===== config.mk =====
export PLATFORM = asap7
export DESIGN_NAME = arb_req_queue_flat
export DESIGN_NICKNAME = d
export VERILOG_FILES = /design/src/rtl/arb_pkg.sv /design/src/rtl/arb_req_queue_if.sv /design/src/rtl/sync_fifo.sv /design/src/rtl/arb_req_queue.sv /design/src/flat_wrapper.sv
export SDC_FILE = /design/constraint.sdc
export NUM_CORES = 1
export LEC_CHECK = 0
export ABC_AREA = 1
export BUFFER_PORTS_ARGS = -buffer_cell BUFx4_ASAP7_75t_R
export CORE_MARGIN = 0.5
export CORE_UTILIZATION = 60
export CORNER = BC
export DETAILED_ROUTE_END_ITERATION = 8
export HOLD_SLACK_MARGIN = 8.0
export PLACE_DENSITY = 0.82
export SYNTH_ARGS = -nofsm -noshare
export SYNTH_HDL_FRONTEND = slang
export SYNTH_SLANG_ARGS = --single-unit

===== constraint.sdc =====
# times in ps, capacitances in fF
create_clock -name clk -period 420 [get_ports clk]
set_clock_uncertainty 20 [all_clocks]
set_input_delay 84 -clock clk [delete_from_list [all_inputs] [get_ports clk]]
set_output_delay 84 -clock clk [all_outputs]
set_load 1 [all_outputs]

===== src/rtl/arb_pkg.sv =====
// ---------------------------------------------------------------------------
// arb_pkg
// Shared types for the two-channel arbiter request front end.
//   grant_t    : 2-bit one-hot grant from the round-robin arbiter
//   GNT_*      : grant encodings (00 none, 01 ch0, 10 ch1, 11 illegal)
//   os_state_t : output-stage state (register empty / register holding data)
// ---------------------------------------------------------------------------
package arb_pkg;

   typedef logic [1:0] grant_t;

   localparam grant_t GNT_NONE    = 2'b00;
   localparam grant_t GNT_CH0     = 2'b01;
   localparam grant_t GNT_CH1     = 2'b10;
   localparam grant_t GNT_ILLEGAL = 2'b11;

   typedef enum logic {
      OS_EMPTY = 1'b0,
      OS_FULL  = 1'b1
   } os_state_t;

endpackage


===== src/rtl/arb_req_queue_if.sv =====
// ---------------------------------------------------------------------------
// arb_req_queue_if
// Bundles every handshake/bus signal of arb_req_queue.
//   in0_valid/in0_ready/in0_data : channel 0 producer handshake
//   in1_valid/in1_ready/in1_data : channel 1 producer handshake
//   req   : to arbiter, req[i] = channel i FIFO non-empty
//   grant : from arbiter, one-hot
//   out_valid/out_ready/out_data/out_src : registered output handshake
//   occ0/occ1 : per-channel FIFO occupancy (status)
// Modports: slave = the queue itself, master = whatever drives it.
// ---------------------------------------------------------------------------
interface arb_req_queue_if #(
   parameter int DATA_W = 8,
   parameter int DEPTH  = 4
);
   localparam int CNT_W = $clog2(DEPTH) + 1;

   logic              in0_valid;
   logic              in0_ready;
   logic [DATA_W-1:0] in0_data;
   logic              in1_valid;
   logic              in1_ready;
   logic [DATA_W-1:0] in1_data;
   logic [1:0]        req;
   logic [1:0]        grant;
   logic              out_valid;
   logic              out_ready;
   logic [DATA_W-1:0] out_data;
   logic              out_src;
   logic [CNT_W-1:0]  occ0;
   logic [CNT_W-1:0]  occ1;

   modport slave (
      input  in0_valid, in0_data, in1_valid, in1_data, grant, out_ready,
      output in0_ready, in1_ready, req, out_valid, out_data, out_src, occ0, occ1
   );

   modport master (
      output in0_valid, in0_data, in1_valid, in1_data, grant, out_ready,
      input  in0_ready, in1_ready, req, out_valid, out_data, out_src, occ0, occ1
   );

endinterface


===== src/rtl/sync_fifo.sv =====
// ---------------------------------------------------------------------------
// sync_fifo
// Single-clock show-ahead FIFO used once per input channel.
//   clk, rst : clock, asynchronous active-low reset
//   push     : write wdata (ignored when full)
//   pop      : drop the head entry (ignored when empty)
//   wdata    : write data
//   rdata    : current head entry, valid whenever !empty
//   occ      : number of stored entries, 0..DEPTH
//   full     : occ == DEPTH
//   empty    : occ == 0
// ---------------------------------------------------------------------------
module sync_fifo #(
   parameter int DATA_W = 8,
   parameter int DEPTH  = 4
) (
   input  logic                         clk,
   input  logic                         rst,
   input  logic                         push,
   input  logic                         pop,
   input  logic [DATA_W-1:0]            wdata,
   output logic [DATA_W-1:0]            rdata,
   output logic [$clog2(DEPTH):0]       occ,
   output logic                         full,
   output logic                         empty
);

   localparam int ADDR_W = $clog2(DEPTH);
   localparam int CNT_W  = ADDR_W + 1;

   logic [DATA_W-1:0] mem [DEPTH];
   logic [ADDR_W-1:0] wrPtr_q;
   logic [ADDR_W-1:0] rdPtr_q;
   logic [CNT_W-1:0]  occ_q;
   logic              pushEn;
   logic              popEn;

   // Guard both operations locally so the count can never leave 0..DEPTH,
   // even if a caller forgets to check full/empty.
   assign full   = (occ_q == CNT_W'(DEPTH));
   assign empty  = (occ_q == '0);
   assign pushEn = push && !full;
   assign popEn  = pop && !empty;
   assign occ    = occ_q;
   assign rdata  = mem[rdPtr_q];

   // Storage array carries no reset; stale entries are unreachable once the
   // pointers and count are cleared.
   always_ff @(posedge clk) begin
      if (pushEn) begin
         mem[wrPtr_q] <= wdata;
      end
   end

   // Pointers wrap naturally because DEPTH is a power of two. A simultaneous
   // push and pop leaves the count unchanged.
   always_ff @(posedge clk or negedge rst) begin
      if (!rst) begin
         wrPtr_q <= '0;
         rdPtr_q <= '0;
         occ_q   <= '0;
      end else begin
         if (pushEn) begin
            wrPtr_q <= wrPtr_q + ADDR_W'(1);
         end
         if (popEn) begin
            rdPtr_q <= rdPtr_q + ADDR_W'(1);
         end
         case ({pushEn, popEn})
            2'b10:   occ_q <= occ_q + CNT_W'(1);
            2'b01:   occ_q <= occ_q - CNT_W'(1);
            default: occ_q <= occ_q;
         endcase
      end
   end

endmodule


===== src/rtl/arb_req_queue.sv =====
// ---------------------------------------------------------------------------
// arb_req_queue
// Two-channel request front end for a 2-requester round-robin arbiter.
// Each channel has its own FIFO; a non-empty FIFO raises its req bit, and a
// one-hot grant moves the granted FIFO head into a single registered output
// slot tagged with its source channel.
//   clk : rising-edge clock
//   rst : asynchronous active-low reset
//   bus : arb_req_queue_if.slave (input handshakes, req/grant, output
//         handshake, occupancy status)
// ---------------------------------------------------------------------------
module arb_req_queue
   import arb_pkg::*;
#(
   parameter int DATA_W = 8,
   parameter int DEPTH  = 4
) (
   input  logic           clk,
   input  logic           rst,
   arb_req_queue_if.slave bus
);

   localparam int CNT_W = $clog2(DEPTH) + 1;

   logic              push0;
   logic              push1;
   logic              pop0;
   logic              pop1;
   logic              full0;
   logic              full1;
   logic              empty0;
   logic              empty1;
   logic [DATA_W-1:0] head0;
   logic [DATA_W-1:0] head1;
   logic [CNT_W-1:0]  occ0;
   logic [CNT_W-1:0]  occ1;

   grant_t            grantIn;
   logic              takeCh0;
   logic              takeCh1;
   logic              load;

   os_state_t         state_q;
   os_state_t         state_d;
   logic [DATA_W-1:0] outData_q;
   logic [DATA_W-1:0] outData_d;
   logic              outSrc_q;
   logic              outSrc_d;
   logic              err_q;
   logic              err_d;

   // Input side: ready reflects only the registered count, so a full FIFO
   // refuses a push even in a cycle where it is also being popped.
   assign bus.in0_ready = !full0;
   assign bus.in1_ready = !full1;
   assign push0         = bus.in0_valid && !full0;
   assign push1         = bus.in1_valid && !full1;

   sync_fifo #(.DATA_W(DATA_W), .DEPTH(DEPTH)) fifo0 (
      .clk   (clk),
      .rst   (rst),
      .push  (push0),
      .pop   (pop0),
      .wdata (bus.in0_data),
      .rdata (head0),
      .occ   (occ0),
      .full  (full0),
      .empty (empty0)
   );

   sync_fifo #(.DATA_W(DATA_W), .DEPTH(DEPTH)) fifo1 (
      .clk   (clk),
      .rst   (rst),
      .push  (push1),
      .pop   (pop1),
      .wdata (bus.in1_data),
      .rdata (head1),
      .occ   (occ1),
      .full  (full1),
      .empty (empty1)
   );

   // Grant decode: only a clean one-hot grant to a non-empty FIFO counts.
   // A stale grant to an empty FIFO, 00 and 11 all fall through to no pop.
   // The output slot can take a word when empty or when its current word is
   // leaving this same cycle.
   assign grantIn = bus.grant;
   assign takeCh0 = (grantIn == GNT_CH0) && !empty0;
   assign takeCh1 = (grantIn == GNT_CH1) && !empty1;
   assign load    = (takeCh0 || takeCh1) && ((state_q == OS_EMPTY) || bus.out_ready);
   assign pop0    = load && takeCh0;
   assign pop1    = load && takeCh1;

   assign bus.req       = {!empty1, !empty0};
   assign bus.occ0      = occ0;
   assign bus.occ1      = occ1;
   assign bus.out_valid = (state_q == OS_FULL);
   assign bus.out_data  = outData_q;
   assign bus.out_src   = outSrc_q;

   // Output stage next-state: a load always wins (back-to-back transfer when
   // out_ready is high); otherwise a completed handshake empties the slot.
   // Data and source only change on a load, so they stay stable under
   // backpressure. The illegal-grant flag is sticky until reset.
   always_comb begin
      state_d   = state_q;
      outData_d = outData_q;
      outSrc_d  = outSrc_q;
      err_d     = err_q;
      if (load) begin
         state_d   = OS_FULL;
         outData_d = takeCh1 ? head1 : head0;
         outSrc_d  = takeCh1;
      end else if ((state_q == OS_FULL) && bus.out_ready) begin
         state_d = OS_EMPTY;
      end
      if (grantIn == GNT_ILLEGAL) begin
         err_d = 1'b1;
      end
   end

   // Output register and status flag.
   always_ff @(posedge clk or negedge rst) begin
      if (!rst) begin
         state_q   <= OS_EMPTY;
         outData_q <= '0;
         outSrc_q  <= 1'b0;
         err_q     <= 1'b0;
      end else begin
         state_q   <= state_d;
         outData_q <= outData_d;
         outSrc_q  <= outSrc_d;
         err_q     <= err_d;
      end
   end

   // Once set, the illegal-grant flag stays set until reset.
   errStickyA : assert property (@(posedge clk) disable iff (!rst) err_q |=> err_q);

   // A stalled output word must not change until it is accepted.
   outHoldA : assert property (@(posedge clk) disable iff (!rst)
      (bus.out_valid && !bus.out_ready) |=>
         (bus.out_valid && $stable(bus.out_data) && $stable(bus.out_src)));

endmodule


===== src/flat_wrapper.sv =====
// flat-port wrapper written by rule: the top's interface ports become plain ports
module arb_req_queue_flat import arb_pkg::*;
#(
   parameter int DATA_W = 8,
   parameter int DEPTH  = 4
)
  (clk, rst, bus_in0_valid, bus_in0_data, bus_in1_valid, bus_in1_data, bus_grant, bus_out_ready, bus_in0_ready, bus_in1_ready, bus_req, bus_out_valid, bus_out_data, bus_out_src, bus_occ0, bus_occ1);
  arb_req_queue_if #(.DATA_W(DATA_W), .DEPTH(DEPTH)) bus_i ();
  input  logic clk;
  input  logic rst;
  input wire logic [$bits(bus_i.in0_valid)-1:0] bus_in0_valid;
  input wire logic [$bits(bus_i.in0_data)-1:0] bus_in0_data;
  input wire logic [$bits(bus_i.in1_valid)-1:0] bus_in1_valid;
  input wire logic [$bits(bus_i.in1_data)-1:0] bus_in1_data;
  input wire logic [$bits(bus_i.grant)-1:0] bus_grant;
  input wire logic [$bits(bus_i.out_ready)-1:0] bus_out_ready;
  output wire logic [$bits(bus_i.in0_ready)-1:0] bus_in0_ready;
  output wire logic [$bits(bus_i.in1_ready)-1:0] bus_in1_ready;
  output wire logic [$bits(bus_i.req)-1:0] bus_req;
  output wire logic [$bits(bus_i.out_valid)-1:0] bus_out_valid;
  output wire logic [$bits(bus_i.out_data)-1:0] bus_out_data;
  output wire logic [$bits(bus_i.out_src)-1:0] bus_out_src;
  output wire logic [$bits(bus_i.occ0)-1:0] bus_occ0;
  output wire logic [$bits(bus_i.occ1)-1:0] bus_occ1;
  assign bus_i.in0_valid = bus_in0_valid;
  assign bus_i.in0_data = bus_in0_data;
  assign bus_i.in1_valid = bus_in1_valid;
  assign bus_i.in1_data = bus_in1_data;
  assign bus_i.grant = bus_grant;
  assign bus_i.out_ready = bus_out_ready;
  assign bus_in0_ready = bus_i.in0_ready;
  assign bus_in1_ready = bus_i.in1_ready;
  assign bus_req = bus_i.req;
  assign bus_out_valid = bus_i.out_valid;
  assign bus_out_data = bus_i.out_data;
  assign bus_out_src = bus_i.out_src;
  assign bus_occ0 = bus_i.occ0;
  assign bus_occ1 = bus_i.occ1;
  arb_req_queue #(.DATA_W(DATA_W), .DEPTH(DEPTH)) u_core (.clk(clk), .rst(rst), .bus(bus_i));
endmodule

Word level (Yosys, flattened, before mapping)

Memories as Yosys holds them, arrays and structs flattened.
Cells that the tools add are included.

Add/subtract/negate cells: 8
Eq/ne operators: 8
Reduce and logical (&&, ||, !) cells: 23
Multiplexer cells: 9
Bitwise logic cells: 1

Operators with widths:

| operator                                                               | number |
|---|---|
| 1-bit logical AND                                                      | 12 |
| 3-bit one-hot mux with 2 select lines                                  | 2 |
| 2-bit by 1-bit adder with 2-bit output (second input constant)         | 4 |
| 8-bit 2-to-1 mux                                                       | 1 |
| 3-bit by 1-bit adder with 3-bit output (second input constant)         | 2 |
| 2-bit by 1-bit equality test with 1-bit output (second input constant) | 3 |
| 2-bit equality test (second input constant)                            | 3 |
| 3-bit equality test (second input constant)                            | 2 |
| 3-bit logical NOT                                                      | 2 |
| 1-bit 2-to-1 mux                                                       | 6 |
| 2-bit nonzero test                                                     | 3 |
| 3-bit by 1-bit subtractor with 3-bit output (second input constant)    | 2 |
| 1-bit logical NOT                                                      | 4 |
| 1-bit logical OR                                                       | 2 |
| 1-bit inverter                                                         | 1 |

Memories kept: 2
Input port bits: 23
RAM bits: 64
Word-level logic and storage cells: 60
Register bits after elaboration: 24
Output and inout bits: 20

Memory list:

| memory           | depth | width | rd ports | clocked after Yosys merged registers in | write ports | RTL line        | source |
|---|---|---|---|---|---|---|---|
| u_core.fifo0.mem | 4     | 8     | 1        | 0                                       | 1           | sync_fifo.sv:31 | `logic [DATA_W-1:0] mem [DEPTH];` |
| u_core.fifo1.mem | 4     | 8     | 1        | 0                                       | 1           | sync_fifo.sv:31 |  |

Logic depth before layout (Yosys ltp)

Gate-level depths: netlist of run 1.

Word-level depth: 9
Mapped depth: 9
Mapped depth without buffers: 8

Cells and area by module

From an unflattened synthesis of run 1, not the netlist that was laid out.

Cells, all modules: 491
Area, all modules: 66.179 sq um

By module, submodules not included:

| module        | area each (sq um) | sequential area each (sq um) | cells an instance | instances |
|---|---|---|---|---|
| sync_fifo     | 27.308            | 11.985                       | 199               | 2 |
| arb_req_queue | 11.562            | 3.791                        | 93                | 1 |

Worst setup path before layout of run 1

Ideal clock, no wire load.

Path kind: input port to flip-flop
From: in bus_out_ready
To: reg u_core.fifo1.occ_q[0], in the netlist u_core.fifo1.occ[0]
Slack: 171.7 ps
Stages on the path: 6
Setup time: 14.7 ps
Data arrival time: 213.6 ps
Required time: 385.3 ps
Path buffers: 0
Cells stage by stage: NOR2x1 INVx1 NAND3x1 NAND2x1 NAND2x1 XOR2x2

Cells in the longest elaborated chain, start to end: 6
Elaborated cells between the ends (all ways): 8
Those cells by class: 2 x eq/ne; 1 x mux; 5 x reduce/logical

Ends and longest elaborated chain:

| what                                                                                  | RTL line            | source |
|---|---|---|
| start: declaration                                                                    | flat_wrapper.sv:16  | `input wire logic [$bits(bus_i.out_ready)-1:0] bus_out_ready;` |
| 1-bit logical OR (*)                                                                  | arb_req_queue.sv:90 | `assign load = (takeCh0 \|\| takeCh1) && ((state_q == OS_EMPTY) \|\| bus.out_ready);` |
| 1-bit logical AND (*)                                                                 | arb_req_queue.sv:90 |  |
| 1-bit logical AND (*)                                                                 | arb_req_queue.sv:92 | `assign pop1 = load && takeCh1;` |
| 1-bit logical AND (*)                                                                 | sync_fifo.sv:43     | `assign popEn = pop && !empty;` |
| 2-bit by 1-bit equality test with 1-bit output or 2-bit equality test (tied branches) | sync_fifo.sv:69     | `case ({pushEn, popEn})` |
| 3-bit one-hot mux with 2 select lines or 2-bit nonzero test (tied branches)           | --                  |  |
| end signal: assignment                                                                | sync_fifo.sv:70     | `2'b10: occ_q <= occ_q + CNT_W'(1);` |
| end signal: assignment                                                                | sync_fifo.sv:71     | `2'b01: occ_q <= occ_q - CNT_W'(1);` |
| end signal: assignment                                                                | sync_fifo.sv:72     | `default: occ_q <= occ_q;` |
| end: declaration                                                                      | sync_fifo.sv:34     | `logic [CNT_W-1:0] occ_q;` |

Every way passes the cells marked *; elsewhere a longest branch is shown, timed or not.
A chain may end at the register's enable or synchronous reset.

Worst setup path in the final report of run 1

From: reg u_core.fifo1.occ_q[0], in the netlist u_core.fifo1.occ[0]
To: reg u_core.outData_q[7], in the netlist u_core.bus.out_data[7]

Cells in the longest elaborated chain, start to end: 5
Elaborated cells between the ends (all ways): 6
Those cells by class: 1 x mux; 5 x reduce/logical

Ends and longest elaborated chain:

| what                   | RTL line             | source |
|---|---|---|
| 3-bit logical NOT (*)  | sync_fifo.sv:41      | `assign empty = (occ_q == '0);` |
| 1-bit logical NOT (*)  | arb_req_queue.sv:89  | `assign takeCh1 = (grantIn == GNT_CH1) && !empty1;` |
| 1-bit logical AND (*)  | arb_req_queue.sv:89  |  |
| 1-bit logical OR       | arb_req_queue.sv:90  |  |
| 1-bit logical AND      | arb_req_queue.sv:90  |  |
| end signal: assignment | arb_req_queue.sv:131 | `outData_q <= outData_d;` |
| end: declaration       | arb_req_queue.sv:45  | `logic [DATA_W-1:0] outData_q;` |

Marked as above.

==> results of run 1 <==
==> layer usage <==
metal | global-route usage | wire, um
M5 | 0.0300 | 20
M6 | 0 | 0
M2 | 0.238 | 405
M4 | 0.0240 | 83
M7 | 0 | 0
M3 | 0.211 | 527
==> synthesized netlist by cell type, drive strengths merged <==
master / instances
DFFHQN: 64
NOR3: 2
TIEHI: 1
NAND2: 122
INV: 54
BUF: 28
AOI21: 1
AOI22: 1
XOR2: 10
OA21: 26
AND3: 3
XNOR2: 1
OAI22: 1
OR3: 2
NAND3: 11
AO21: 49
OAI21: 69
DFFASRHQN: 24
NOR2: 25
AND2: 2
==> power breakdown <==
group | switching [mW] | internal, mW
logic | 0.450 | 0.429
clock network | 0.119 | 0.133
registers | 0.175 | 0.595
total | 0.744 | 1.16
==> cells by family after synthesis <==
group | after synthesis
XOR/XNOR | 11
AND/OR/NAND/NOR | 167
flip-flops | 88
AO/OA/AOI/OAI | 147
other | 1
buffers and inverters | 82
==> final timing paths <==
check / start / endpoint / cells after the start
max: u_core.fifo1.occ[0] / u_core.bus.out_data[7] / 6
min: rst / u_core.fifo0.wrPtr_q[1] / 1
max reg2reg: u_core.fifo1.occ[0] / u_core.bus.out_data[7] / 6
min reg2reg: u_core.fifo1.mem[0][6] / u_core.fifo1.mem[0][6] / 1
max in group asynchronous: rst / u_core.fifo1.wrPtr_q[0] / 1
min in group clk: u_core.fifo1.mem[0][6] / u_core.fifo1.mem[0][6] / 1
==> state kept, by name, indices dropped and copies added, names as in the netlist, 2 cells and up <==
name	cells
u_core.bus.out_data	8
u_core.fifo1.wrPtr_q	2
u_core.fifo1.rdPtr_q	2
u_core.fifo1.mem	32
u_core.fifo1.occ	3
u_core.fifo0.rdPtr_q	2
u_core.fifo0.mem	32
u_core.fifo0.occ	3
u_core.fifo0.wrPtr_q	2
==> cell type report <==
cell class,instances,area [um2]
Fill cell,583,36.9
Multi-Input combinational cell,325,33.7
Sequential cell,88,27.8
Timing Repair Buffer,42,4.29
Inverter,54,2.60
Tap cell,78,2.27
Clock buffer,13,2.04
Tie cell,24,1.05
Clock inverter,3,0.292
==> metrics by stage <==
| step | total power [mW] | setup slack, ps | util | instance area, um2 | cells |
|---|---|---|---|---|---|
| 2_1_floorplan | 1.57 | 172 | - | 68.4 | 519 |
| 3_3_place_gp | 1.65 | 102 | 0.646 | 71.7 | 611 |
| 3_5_place_dp | 1.66 | 100 | 0.646 | 71.7 | 611 |
| 4_1_cts | 1.91 | 128 | 0.667 | 74.0 | 627 |
| 5_1_grt | 1.97 | 116 | 0.667 | 74.0 | 627 |
| 6_report | 1.90 | 127 | 0.667 | 74.0 | 627 |
==> placed cells by master (no fill, tap or decap), drive strengths merged <==
cell / n
AND2: 2
AND3: 3
AO21: 49
AOI21: 1
AOI22: 1
BUF: 55
DFFASRHQN: 24
DFFHQN: 64
INV: 57
NAND2: 122
NAND3: 11
NOR2: 25
NOR3: 2
OA21: 26
OAI21: 69
OAI22: 1
OR3: 2
TIEHI: 24
XNOR2: 1
XOR2: 10
==> impl_metrics.tcl, run 1 <==
set metrics [dict create \
    status "complete, no violations" \
    routabilityCongestion 0.532 \
    peakVddDrop_uv 12100 \
    fin_crit_ps 293 \
    syn_area_um2 67.4 \
    syn_inst 496 \
    cts_buffers 9 \
    synth_compound_area_frac 0.229 \
    dpl.hpwl_um 757 \
    finalSetupViolations 0 \
    die-area_um2 134 \
    grt_max_degree 34 \
    initial_core_util 0.607 \
    clockBufferDepth 2 \
    drive_gt1_frac 0.211 \
    rsz0062_at_grt "false" \
    drv_slew 0 \
    postSynthAreaPerCell_um2 0.136 \
    grt_pass1_vias 3945 \
    antenna_cells 0 \
    grt_use_total 0.103 \
    post_drt_wl_per_cell_um 1.65 \
    cts_root_buffer "BUFx2" \
    grt_pass1_wl_um 1790 \
    vias_per_cell 6.46 \
    slowest_delay_ps 63 \
    first_pass_iters 3 \
    hold_slack_ps 15.5 \
    maxSlewHeadroom 0.320 \
    synthXorXnorAreaFrac 0.0262 \
    dieHeight_um 11.6 \
    worstPathRequired_ps 436 \
    max_cap_violations 0 \
    synthDistinctLibCells 30 \
    path_max_fanout 18 \
    leakage_nw 41.0 \
    hold_buffers 0 \
    yosysWarnings 1 \
    clock-sinks 88 \
    powerDensity_nw_per_um2 25700 \
    synth_comb_area_leader "simple AND/OR/NAND/NOR gates" \
    fin_setup_tns_ps 0 \
    synth_simple_gate_area_frac 0.246 \
    ys_ff_latch 88 \
    crit_chain "NAND2x1 > OAI21x1 > AO21x1 > INVx4 > NAND2x1 > OAI21x1" \
    gr-total-overflow 0 \
    fmax_mhz 3410 \
    vias 4052 \
    max_slew.worst_pin.slew_ps 217 \
    path_class "flip-flop to flip-flop" \
    slowest_stage "DFFASRHQNx1" \
    end_kind "flip-flop" \
    hold_violations 0 \
    clk_latency_ps 51 \
    finalNetCount 567 \
    antenna_left 0 \
    cts_tree "done" \
    fp.dieW_um 11.6 \
    yosys.area.top_type "DFFHQNx1" \
    yosys.area.top_type_share 0.277 \
    post_cts.repair.setup_buffers 0 \
    synthToLayoutAreaGrowth_pct 9.87 \
    drt_iter0_markers 105 \
    arrival_ps 309 \
    synth-adder-area-share 0 \
    cpLargestDelayFamily "compound AO/OA/AOI/OAI gates" \
    drcViolationCount 0 \
    rows 39 \
    core-area_um2 111 \
    critPathBufInv 1 \
    portBuffers 42 \
    reg2reg_slack_ps 127 \
    synth_area_leaders "DFFHQNx1 28%, NAND2x1 14%, DFFASRHQNx1 14%" \
    cts_resized 0 \
    period_share 0.698 \
    htree_levels 3 \
    wirelength_um 1040 \
    hold_path.class "input pin to asynchronous set/reset pin" \
    worstSetupStartpointType "flip-flop" \
    seq_area_frac_synth 0.412 \
    ios 43 \
    clk_pin_slew_ps 34 \
]
(Power assumes the default switching activity.)
==> run 2: changes to the inputs <==
==> constraint.sdc (replaced) <==
# times in ps, capacitances in fF
create_clock -name clk -period 280 [get_ports clk]
set_clock_uncertainty 20 [all_clocks]
set_input_delay 56 -clock clk [delete_from_list [all_inputs] [get_ports clk]]
set_output_delay 56 -clock clk [all_outputs]
set_load 1 [all_outputs]
==> run 2 against run 1 <==
Net effect: wire length rose by 4.6%; first-iteration DRC count fell by 57%; cell count rose by 5.3%; non-clock buffer count rose by 33; register-to-register slack got worse by 84 ps; setup slack got worse by 100 ps; critical path type is now flip-flop to output pin; largest cell class unchanged.
==> impl_metrics.tcl, run 2 (same netlist as run 1, synthesis figures left out) <==
set metrics [dict create \
    worstHoldStart "bus_in0_data[0]" \
    peakVddDrop_uv 14800 \
    vias_per_cell 6.36 \
    portBuffers 42 \
    finalSetupViolations 0 \
    reg2reg_slack_ps 43 \
    die-area_um2 134 \
    min_to "u_core.fifo0.mem[3][0]" \
    antenna_cells 0 \
    grt_use_total 0.105 \
    clockBufferDepth 2 \
    hold_violations 0 \
    fin_setup_tns_ps 0 \
    postPlaceCellArea_um2 73.1 \
    grt_pass1_vias 4084 \
    maxSlewHeadroom 0.731 \
    power_mw 2.84 \
    dieHeight_um 11.6 \
    fin_crit_ps 257 \
    final_cell_mix "110 x NAND2x1, 69 x OAI21x1, 64 x DFFHQNx1, 50 x INVx1, 49 x AO21x1" \
    final_core_util 0.690 \
    cts_resized 0 \
    top_usage_layer "M2" \
    period_share 0.916 \
    wirelength_um 1090 \
    path_max_fanout 4 \
    status "complete, no violations" \
    powerDensity_nw_per_um2 37100 \
    gr-total-overflow 0 \
    finalNetCount 600 \
    grtUsagem3 0.213 \
    post_drt_wl_per_cell_um 1.64 \
    clk_latency_ps 50 \
    nFillCells 557 \
    worstPathRequired_ps 204 \
    r2r-end "u_core.fifo0.mem[3][7]" \
    antenna_left 0 \
    rsz0062_at_grt "false" \
    cts_root_buffer "BUFx2" \
    worstSetupStartpointType "flip-flop" \
    final_common_cell "NAND2x1" \
    routabilityCongestion 0.535 \
    drcViolationCount 0 \
    vias 4197 \
    path_class "flip-flop to output pin" \
    finalInstanceArea_um2 76.5 \
    hold_depth 4 \
    ios 43 \
    fmax_mhz 3900 \
    synthToLayoutAreaGrowth_pct 13.6 \
    rows 39 \
    first_pass_iters 3 \
    cts_buffers 9 \
    core-area_um2 111 \
    drv_slew 0 \
    globalRoutem2Util 0.248 \
    use_m4 0.0281 \
    hold_path.class "input pin to flip-flop" \
    rr_startpoint "u_core.fifo0.occ[0]" \
    htree_levels 3 \
    cts_tree "done" \
    fp.dieW_um 11.6 \
    max_cap_violations 0 \
    drt_iter0_markers 45 \
    initial_core_util 0.607 \
    clock-sinks 88 \
    max_slew.worst_pin.slew_ps 86.0 \
    post_cts.repair.setup_buffers 0 \
    end_kind "output pin" \
    r2r_cells 6 \
    grt_max_degree 25 \
    drive_gt1_frac 0.256 \
    grt_pass1_wl_um 1840 \
    leakage_nw 42.8 \
    hold_buffers 18 \
    arrival_ps 181 \
    dpl.hpwl_um 804 \
    clk_pin_slew_ps 33 \
]
==> run 2: worst max path at each step <==
stage	start	end	slack, ps	depth (start not counted)
floorplan	u_core.fifo1.occ[0]	u_core.fifo1.mem[0][6]	58	8
global placement	bus_out_ready	u_core.fifo1.occ[0]	47	7
detailed placement	bus_out_ready	u_core.fifo1.occ[0]	44	7
CTS	u_core.fifo0.occ[2]	bus_req[0]	21	2
global route	u_core.fifo0.occ[2]	bus_req[0]	15	2
finish	u_core.fifo0.occ[2]	bus_req[0]	23	2
==> run 2: through the flow <==
step           setup WS (ps)  cells  hold WS, ps
6_report                23.4    660         15.0
5_1_grt                 14.6    660         12.6
4_1_cts                 21.1    660         14.6
3_5_place_dp            44.3    626         14.5
3_3_place_gp            46.5    626         14.5
2_1_floorplan           58.0    519         13.4
==> run 2: cell type report <==
type | instances | area (um2) | share of cell area
multi-input cells | 325 | 33.7 | 0.440
clock inverters | 4 | 0.569 | 0.00743
inverters | 54 | 2.60 | 0.0339
flip-flops and latches | 88 | 27.8 | 0.363
clock buffers | 12 | 1.56 | 0.0204
repair buffers | 75 | 7.03 | 0.0918
well taps | 78 | 2.27 | 0.0297
tie cells | 24 | 1.05 | 0.0137
==> run 2: metal layers <==
layer	share of wire	routed length (um)
M7	0	0
M6	0	0
M5	0.018	20
M4	0.073	79
M3	0.52	561
M2	0.39	424
==> run 2: worst max-delay path: stages (launching register included) <==
cell,delay (ps)
DFFASRHQNx1,77
NAND3x1,28
BUFx4,24
==> run 2: where the power goes <==
part	total (mW)	switching (mW)	internal, mW
clock	0.327	0.176	0.151
sequential	1.10	0.206	0.893
combinational	1.42	0.748	0.669
total	2.84	1.13	1.71
